### src/rtl/rtc_timekeeper_if.sv
// Interface between rtc_timekeeper and its environment: tick input, time-set
// request and the BCD time-of-day outputs with their status pulses.
`timescale 1ns/1ps
interface rtc_timekeeper_if;
  logic       tick_in;
  logic       run;
  logic       set_stb;
  logic [7:0] set_hh;
  logic [7:0] set_mm;
  logic [7:0] set_ss;
  logic [7:0] hh;
  logic [7:0] mm;
  logic [7:0] ss;
  logic       sec_pulse;
  logic       day_pulse;
  logic       set_err;

  modport master (
    output tick_in, run, set_stb, set_hh, set_mm, set_ss,
    input  hh, mm, ss, sec_pulse, day_pulse, set_err
  );

  modport slave (
    input  tick_in, run, set_stb, set_hh, set_mm, set_ss,
    output hh, mm, ss, sec_pulse, day_pulse, set_err
  );
endinterface

### src/rtl/rtc_timekeeper.sv
// 24-hour BCD time-of-day counter advanced by rising edges of an asynchronous
// 1 Hz tick, with range-checked time load and per-second/midnight pulses.
`timescale 1ns/1ps
module rtc_timekeeper #(
  parameter int SYNC_STAGES = 2
) (
  input  logic            clkin,
  input  logic            rst,
  rtc_timekeeper_if.slave bus
);

  logic [SYNC_STAGES-1:0] sync_q;
  logic                   prev_q;
  logic [7:0]             hh_q, hh_d, mm_q, mm_d, ss_q, ss_d;
  logic                   sec_q, sec_d, day_q, day_d, err_q, err_d;
  logic                   sync_out, adv, set_ok;
  logic [7:0]             ss_inc, mm_inc, hh_inc;
  logic                   ss_wrap, mm_wrap, hh_wrap;

  // Returns {wrap, next}: wraps to 0x00 at top, otherwise BCD +1.
  function automatic logic [8:0] bcd_inc(input logic [7:0] v, input logic [7:0] top);
    if (v == top)
      return 9'h100;
    else if (v[3:0] == 4'd9)
      return {1'b0, v[7:4] + 4'd1, 4'd0};
    else
      return {1'b0, v[7:4], v[3:0] + 4'd1};
  endfunction

  assign sync_out = sync_q[SYNC_STAGES-1];
  assign adv      = sync_out & ~prev_q;

  assign {ss_wrap, ss_inc} = bcd_inc(ss_q, 8'h59);
  assign {mm_wrap, mm_inc} = bcd_inc(mm_q, 8'h59);
  assign {hh_wrap, hh_inc} = bcd_inc(hh_q, 8'h23);

  assign set_ok = (bus.set_hh[3:0] <= 4'd9) && (bus.set_mm[3:0] <= 4'd9) &&
                  (bus.set_ss[3:0] <= 4'd9) && (bus.set_hh <= 8'h23) &&
                  (bus.set_mm <= 8'h59) && (bus.set_ss <= 8'h59);

  // A set request always wins over a coincident tick; the tick is dropped.
  always_comb begin
    hh_d  = hh_q;
    mm_d  = mm_q;
    ss_d  = ss_q;
    sec_d = 1'b0;
    day_d = 1'b0;
    err_d = 1'b0;
    if (bus.set_stb) begin
      if (set_ok) begin
        hh_d = bus.set_hh;
        mm_d = bus.set_mm;
        ss_d = bus.set_ss;
      end else begin
        err_d = 1'b1;
      end
    end else if (adv && bus.run) begin
      ss_d  = ss_inc;
      sec_d = 1'b1;
      if (ss_wrap) begin
        mm_d = mm_inc;
        if (mm_wrap) begin
          hh_d  = hh_inc;
          day_d = hh_wrap;
        end
      end
    end
  end

  // Sync and history flops reset high so a tick already high at release is not an edge.
  always_ff @(posedge clkin or posedge rst) begin
    if (rst) begin
      sync_q <= '1;
      prev_q <= 1'b1;
      hh_q   <= 8'h00;
      mm_q   <= 8'h00;
      ss_q   <= 8'h00;
      sec_q  <= 1'b0;
      day_q  <= 1'b0;
      err_q  <= 1'b0;
    end else begin
      sync_q <= {sync_q[SYNC_STAGES-2:0], bus.tick_in};
      prev_q <= sync_out;
      hh_q   <= hh_d;
      mm_q   <= mm_d;
      ss_q   <= ss_d;
      sec_q  <= sec_d;
      day_q  <= day_d;
      err_q  <= err_d;
    end
  end

  assign bus.hh        = hh_q;
  assign bus.mm        = mm_q;
  assign bus.ss        = ss_q;
  assign bus.sec_pulse = sec_q;
  assign bus.day_pulse = day_q;
  assign bus.set_err   = err_q;

endmodule

### src/flat_wrapper.sv
// flat-port wrapper written by rule: the top's interface ports become plain ports
module rtc_timekeeper_flat 
#(
  parameter int SYNC_STAGES = 2
)
  (clkin, rst, bus_tick_in, bus_run, bus_set_stb, bus_set_hh, bus_set_mm, bus_set_ss, bus_hh, bus_mm, bus_ss, bus_sec_pulse, bus_day_pulse, bus_set_err);
  rtc_timekeeper_if bus_i ();
  input  logic clkin;
  input  logic rst;
  input wire logic [$bits(bus_i.tick_in)-1:0] bus_tick_in;
  input wire logic [$bits(bus_i.run)-1:0] bus_run;
  input wire logic [$bits(bus_i.set_stb)-1:0] bus_set_stb;
  input wire logic [$bits(bus_i.set_hh)-1:0] bus_set_hh;
  input wire logic [$bits(bus_i.set_mm)-1:0] bus_set_mm;
  input wire logic [$bits(bus_i.set_ss)-1:0] bus_set_ss;
  output wire logic [$bits(bus_i.hh)-1:0] bus_hh;
  output wire logic [$bits(bus_i.mm)-1:0] bus_mm;
  output wire logic [$bits(bus_i.ss)-1:0] bus_ss;
  output wire logic [$bits(bus_i.sec_pulse)-1:0] bus_sec_pulse;
  output wire logic [$bits(bus_i.day_pulse)-1:0] bus_day_pulse;
  output wire logic [$bits(bus_i.set_err)-1:0] bus_set_err;
  assign bus_i.tick_in = bus_tick_in;
  assign bus_i.run = bus_run;
  assign bus_i.set_stb = bus_set_stb;
  assign bus_i.set_hh = bus_set_hh;
  assign bus_i.set_mm = bus_set_mm;
  assign bus_i.set_ss = bus_set_ss;
  assign bus_hh = bus_i.hh;
  assign bus_mm = bus_i.mm;
  assign bus_ss = bus_i.ss;
  assign bus_sec_pulse = bus_i.sec_pulse;
  assign bus_day_pulse = bus_i.day_pulse;
  assign bus_set_err = bus_i.set_err;
  rtc_timekeeper #(.SYNC_STAGES(SYNC_STAGES)) u_core (.clkin(clkin), .rst(rst), .bus(bus_i));
endmodule
### config.mk
export PLATFORM = asap7
export DESIGN_NAME = rtc_timekeeper_flat
export DESIGN_NICKNAME = d
export VERILOG_FILES = /design/src/rtl/rtc_timekeeper_if.sv /design/src/rtl/rtc_timekeeper.sv /design/src/flat_wrapper.sv
export SDC_FILE = /design/constraint.sdc
export NUM_CORES = 1
export LEC_CHECK = 0
export BUFFER_PORTS_ARGS = -buffer_cell BUFx2_ASAP7_75t_R
export CORE_MARGIN = 1
export CORE_UTILIZATION = 50
export CORNER = BC
export CTS_CLUSTER_DIAMETER = 30
export DETAILED_ROUTE_END_ITERATION = 10
export MAX_ROUTING_LAYER = M5
export PLACE_DENSITY = 0.82
export SLEW_MARGIN = 25
export SYNTH_ARGS = -nofsm -noshare
export SYNTH_HDL_FRONTEND = slang
export SYNTH_SLANG_ARGS = --single-unit
### constraint.sdc
# times in ps, capacitances in fF
create_clock -name clkin -period 390 [get_ports clkin]
set_input_delay 78 -clock clkin [delete_from_list [all_inputs] [get_ports clkin]]
set_output_delay 78 -clock clkin [all_outputs]
set_load 0.5 [all_outputs]
==> results.toml, run 1 <==
[setup_path]
path_common_cell = "OR3x2"
critPathMaxFanout = 39
crit_family = "simple AND/OR/NAND/NOR gates"
path_class = "primary input to flop"
max_stage_delay_ps = 42
worst_ep_required_time_ps = 414
critPathArrivalTime_ps = 275
crit_path_end_kind = "flop"
critical_path_buf_inv_count = 1
cp_cell_sequence = "BUFx2 > OR4x1 > OR3x2 > OAI21x1 > AND3x1 > OR3x2"
crit_path_start_kind = "primary input"
crit_slowest_cell = "OR4x1"

[pwr]
leakage_nw = 17.5
ir_worst_vdd_uv = 1890
p_clk_share_pct = 26.7
power_frac_comb_pct = 32.4
p_switching_mw = 0.121
seq_power_share_pct = 40.9
power.density_nw_per_um2 = 9260
power.internal_mw = 0.216
swShare_pct = 35.9

[global_route]
grt_pass1_wl_um = 1060
grt.overflow.total = 0
grt_usage_pct = 11.9
busiest_layer = "M2"
grt_use_m2_pct = 19.3
grt_pass1_vias = 2368
grt_start_max_net_pins = 40
use_m4_pct = 3.38
use_m3_pct = 18.7

[synth]
async_flop_share_pct = 100
synth_warnings = 1
synth_cells = 220
yosysSeqAreaShare_pct = 39.2
syn_area_um2 = 29.0
synth-seq-cells = 30
yosysUniqueCellTypes = 31
syn_area_per_cell_um2 = 0.132
synth_ff_type = "DFFASRHQNx1"

[layout]
final_area_um2 = 36.4
num_antenna_cells = 0
finalNonFillerCells = 361
nets = 335
drive_above_1_share_pct = 34.2
fill_cells = 330
area_growth_syn_to_layout_pct = 25.3

[timing]
setup_viol = 0
report.final.slew_viol_count = 0
fmax_mhz = 3970
layout_min_cycle_time_ps = 252
rsz0062_at_grt = "no"
slew_headroom_pct = 57.4
hold_slack_ps = 31.8
worstMarginPinSlew_ps = 136
fin_skew_ps = 2.68
period_share_pct = 64.5
tns_ps = 0
hold_viol_final = 0

[placed_design]
port_buffers = 55
placed_cells = 353
globalplace.congestion = 0.609
place_hpwl_um = 525
placed_area_um2 = 35.5

[cts]
cts-root-buf = "BUFx2"
cts.clk_slew.worst_paths_ps = 21
clock_sinks = 30
postCtsSetupBuffers = 0
cts_tree = "built"
htreeDepth = 2
numCtsBuffers = 5
cts_resized = 0
postCtsHoldBufs = 0
clock_path_buffers = 2
clk_latency_ps = 37

[floorplan]
die_area_um2 = 92.5
boundaryPins = 56
initial_utilization_pct = 52.7
die_y_um = 9.62
die_w_um = 9.62
rows = 27
core_area_um2 = 55.1

[detailed_routing]
drc_errors = 0
firstDrtPassIters = 4
drtAntennaViolNets = 0
wirelength_um = 651
drtIter0Drc = 98
num_vias = 2513
wl_per_cell_um = 1.80
vias_per_cell = 6.96

[flow_run]
max_cap_viol_count = 0

[status]
status = "completed"

[min_path]
hold_class = "flop to flop"
## cells in the mapped netlist (2+ instances only)
cell | instances | share of area [%]
OA21x2 | 13 | 4.6
NOR2x1 | 11 | 3.3
NAND2x1 | 7 | 2.1
AO22x2 | 5 | 2.5
DFFASRHQNx1 | 30 | 39
OR3x2 | 3 | 1.1
AOI21x1 | 6 | 2.4
OR3x1 | 5 | 1.5
INVx1 | 35 | 5.3
AO32x1 | 12 | 4.8
AND2x2 | 9 | 2.7
OR2x2 | 2 | 0.60
INVx2 | 4 | 0.80
AO221x2 | 2 | 1.1
BUFx2 | 6 | 1.5
AO21x1 | 20 | 6.0
AO22x1 | 7 | 3.2
AND4x1 | 10 | 3.5
OAI21x1 | 7 | 2.8
AO221x1 | 3 | 1.5
AND3x1 | 4 | 1.2
AND5x1 | 3 | 1.2
OR4x1 | 5 | 1.8
AOI211x1 | 4 | 2.4
## cell families (layout without fill, tap and decap cells)
family / after synthesis / in the layout / share of synthesized area (%)
buffers and inverters: 46 / 104 / 7.89
and+or+nand+nor: 61 / 61 / 19.9
DFF: 30 / 30 / 39.2
xor gates and xnor gates: 1 / 1 / 0.552
AOI/OAI and AO/OA: 81 / 81 / 32.3
other: 1 / 30 / 0.151
## power groups by stage
stage | clock [mW] | sequential (mW) | combinational [mW]
global placement | 0 | 0.140 | 0.108
detailed placement | 0 | 0.140 | 0.109
global route | 0.0925 | 0.139 | 0.115
CTS | 0.0900 | 0.137 | 0.109
finish | 0.0900 | 0.138 | 0.109
floorplan | 0 | 0.137 | 0.0755
## stage by stage
step	setup slack [ps]	total power, mW	utilization (%)
finish	138	0.337	66.0
global route	135	0.347	66.0
CTS	141	0.337	66.0
detailed placement	102	0.249	64.5
global placement	107	0.248	64.5
floorplan	167	0.212	-
## sequential cells by signal, summed over array words and instances, names as in the netlist
signal / count
u_core.bus.set_err: 1
u_core.bus.ss: 8
u_core.bus.sec_pulse: 1
u_core.prev_q: 1
u_core.sync_q: 2
u_core.bus.mm: 8
u_core.bus.day_pulse: 1
u_core.bus.hh: 8
## cell type report
type / count / area (um^2) / area share, %
multi-input combinational: 143 / 15.3 / 42.1
sequential: 30 / 11.4 / 31.3
timing repair buffer: 56 / 4.10 / 11.3
inverter: 40 / 1.85 / 5.09
tap: 54 / 1.57 / 4.33
tie: 30 / 1.31 / 3.61
clock buffer: 8 / 0.846 / 2.32
## cells in the final DEF (no fill, tap or decap), drive strengths merged
| cell type | instances |
|---|---|
| AOI22 | 1 |
| AO221 | 5 |
| DFFASRHQN | 30 |
| AO21 | 20 |
| OR2 | 2 |
| AND4 | 10 |
| AOI211 | 4 |
| OAI21 | 7 |
| TIEHI | 30 |
| OR5 | 1 |
| NOR2 | 11 |
| OA21 | 13 |
| INV | 40 |
| AND5 | 3 |
| BUF | 64 |
| OR4 | 5 |
| AND2 | 9 |
| AND3 | 4 |
| AO22 | 12 |
| AOI21 | 6 |
| XNOR2 | 1 |
| OR3 | 8 |
| AO32 | 12 |
| NAND2 | 8 |
| OAI22 | 1 |
## per-layer routing
metal | wire, um | share of wire, % | vias to the layer above
M7 | 0 | 0 | -
M6 | 0 | 0 | 0
M5 | 30 | 4.6 | 0
M4 | 82 | 13 | 36
M3 | 324 | 50 | 210
M2 | 213 | 33 | 1326
M1 | - | - | 941
## path summary, 6_finish.rpt
path	from	to	slack, ps	cells after the start
worst min-delay path	u_core.sync_q[0]$_DFF_PP1_	u_core.sync_q[1]$_DFF_PP1_	32	1
worst min register to register	u_core.sync_q[0]$_DFF_PP1_	u_core.sync_q[1]$_DFF_PP1_	32	1
max in group asynchronous	rst	u_core.bus.hh[6]$_DFFE_PP0P_	259	3
worst max register to register	u_core.bus.ss[5]$_DFFE_PP0P_	u_core.bus.hh[0]$_DFFE_PP0P_	168	6
worst max-delay path	bus_set_stb	u_core.bus.hh[0]$_DFFE_PP0P_	138	6
min in group asynchronous	rst	u_core.bus.mm[6]$_DFFE_PP0P_	69	2
No activity file was read; power rests on OpenSTA's default activity.
==> run 2, diff against run 1 <==
==> constraint.sdc (replaced) <==
# times in ps, capacitances in fF
create_clock -name clkin -period 240 [get_ports clkin]
set_input_delay 48 -clock clkin [delete_from_list [all_inputs] [get_ports clkin]]
set_output_delay 48 -clock clkin [all_outputs]
set_load 0.5 [all_outputs]
==> run 2 against run 1 <==
  * Global-route usage decreased by 0.52 points
  * Die area is the same
  * Non-clock buffer count up 3
  * Worst setup slack lost 120 ps
  * Cell area is essentially flat
  * Clock-buffer cell count decreased by 1
  * Core utilization hardly changed
  * Wire length shrank 3.4%
  * Sequential cell count unchanged
  * Clock power up 10%
  * Clock skew up 0.080 ps
  * Sequential share of layout area about the same
  * Highest routed layer unchanged
==> results.toml, run 2 (synthesis gave the netlist of run 1 again) <==
[status]
status = "completed"

[timing]
fmax_mhz = 4550
tns_ps = 0
fin_skew_ps = 2.76
layout_min_cycle_time_ps = 220
setup_viol = 0
period_share_pct = 91.6
slew_headroom_pct = 71.0
hold_viol_final = 0
hold_slack_ps = 8.60
rsz0062_at_grt = "no"
report.final.slew_viol_count = 0
worstMarginPinSlew_ps = 92.9

[pwr]
finalPower_mw = 0.506
power_frac_comb_pct = 37.2
ir_worst_vdd_uv = 3480
seq_power_share_pct = 43.2
power.internal_mw = 0.315
swShare_pct = 37.8
power.density_nw_per_um2 = 13900
p_switching_mw = 0.191
p_clk_share_pct = 19.6
leakage_nw = 17.4

[placed_design]
port_buffers = 55
placed_cells = 356
globalplace.congestion = 0.614
placed_area_um2 = 35.9
place_hpwl_um = 494

[layout]
drive_above_1_share_pct = 34.6
finalNonFillerCells = 363
final_cell_mix = "BUFx2, INVx1, DFFASRHQNx1, TIEHIx1, AO21x1"
final_common_cell = "BUFx2"
num_antenna_cells = 0
area_growth_syn_to_layout_pct = 25.3
nets = 338
final_area_um2 = 36.4

[global_route]
grt_pass1_wl_um = 1030
grt_start_max_net_pins = 31
grt_pass1_vias = 2314
grt_usage_pct = 11.3
grt.overflow.total = 0

[detailed_routing]
num_vias = 2514
drtIter0Drc = 39
drtAntennaViolNets = 0
wirelength_um = 629
vias_per_cell = 6.93
wl_per_cell_um = 1.73
drc_errors = 0
firstDrtPassIters = 3

[cts]
cts_tree = "built"
cts_resized = 0
clk_latency_ps = 36
postCtsHoldBufs = 0
htreeDepth = 2
postCtsSetupBuffers = 0
cts-root-buf = "BUFx2"
cts.clk_slew.worst_paths_ps = 20
clock_sinks = 30
numCtsBuffers = 5
clock_path_buffers = 2

[floorplan]
initial_utilization_pct = 52.7
die_w_um = 9.62
core_area_um2 = 55.1
rows = 27
die_area_um2 = 92.5
boundaryPins = 56
die_y_um = 9.62

[setup_path]
critPathArrivalTime_ps = 243
path_class = "flop to flop"
reg2reg_from = "u_core.bus.ss[5]$_DFFE_PP0P_"
timing.rr.end = "u_core.bus.hh[0]$_DFFE_PP0P_"
critical_path.startpoint = "u_core.bus.ss[5]$_DFFE_PP0P_"
critPathMaxFanout = 9
endpoint = "u_core.bus.hh[0]$_DFFE_PP0P_"
ff2ff_path_depth = 6
crit_path_start_kind = "flop"
worst_ep_required_time_ps = 263
crit_path_end_kind = "flop"
r2r_slack_ps = 20

[min_path]
hold_class = "primary input to flop"
worstHoldStart = "bus_tick_in"

[flow_run]
max_cap_viol_count = 0
-- run 2: changes by cell type in the layout (fill, tap and decap cells not counted) --
cell,previous run,this run
BUFx3,1,3
BUFx6f,0,1
BUFx12,1,0
BUFx8,1,0
BUFx2,61,62
-- run 2: layout make-up --
class | instances | area (um^2)
Fill cell | 316 | 18.7
Multi-Input combinational cell | 143 | 15.3
Sequential cell | 30 | 11.4
Timing Repair Buffer | 59 | 4.42
Inverter | 40 | 1.85
Tap cell | 54 | 1.57
Tie cell | 30 | 1.31
Clock buffer | 7 | 0.510
-- run 2: worst min path at each step --
stage | endpoint | cells past startpoint
6_report | u_core.sync_q[0]$_DFF_PP1_ | 1
5_1_grt | u_core.sync_q[0]$_DFF_PP1_ | 1
4_1_cts | u_core.sync_q[0]$_DFF_PP1_ | 1
3_5_place_dp | u_core.sync_q[1]$_DFF_PP1_ | 1
3_3_place_gp | u_core.sync_q[1]$_DFF_PP1_ | 1
2_1_floorplan | u_core.sync_q[1]$_DFF_PP1_ | 1
-- run 2: layer usage --
| metal | routed length (um) | vias up | track usage [%] |
|---|---|---|---|
| M1 | - | 946 | - |
| M6 | 0 | 0 | - |
| M5 | 28 | 0 | 3.05 |
| M2 | 223 | 1350 | 19.6 |
| M3 | 300 | 185 | 16.8 |
| M4 | 76 | 33 | 3.15 |
| M7 | 0 | - | - |
-- run 2: power groups by stage --
stage / Sequential (mW) / Clock, mW / Combinational, mW
2_1_floorplan: 0.222 / 0 / 0.123
3_3_place_gp: 0.222 / 0 / 0.186
3_5_place_dp: 0.222 / 0 / 0.188
6_report: 0.218 / 0.0990 / 0.188
5_1_grt: 0.221 / 0.104 / 0.197
4_1_cts: 0.218 / 0.0994 / 0.188
-- run 2: critical path, cell delays in order (launching register included) --
cell and delay [ps]:
DFFASRHQNx1 61, INVx4 8, OR4x1 34, OR3x2 35, OAI21x1 33, AND3x1 22, OR3x2 13
-- run 2: per-stage QoR --
stage,setup slack [ps],util (%)
floorplan,35.5,-
global placement,23.4,65.1
detailed placement,23.0,65.1
CTS,22.0,66.0
global route,15.1,66.0
finish,20.0,66.0
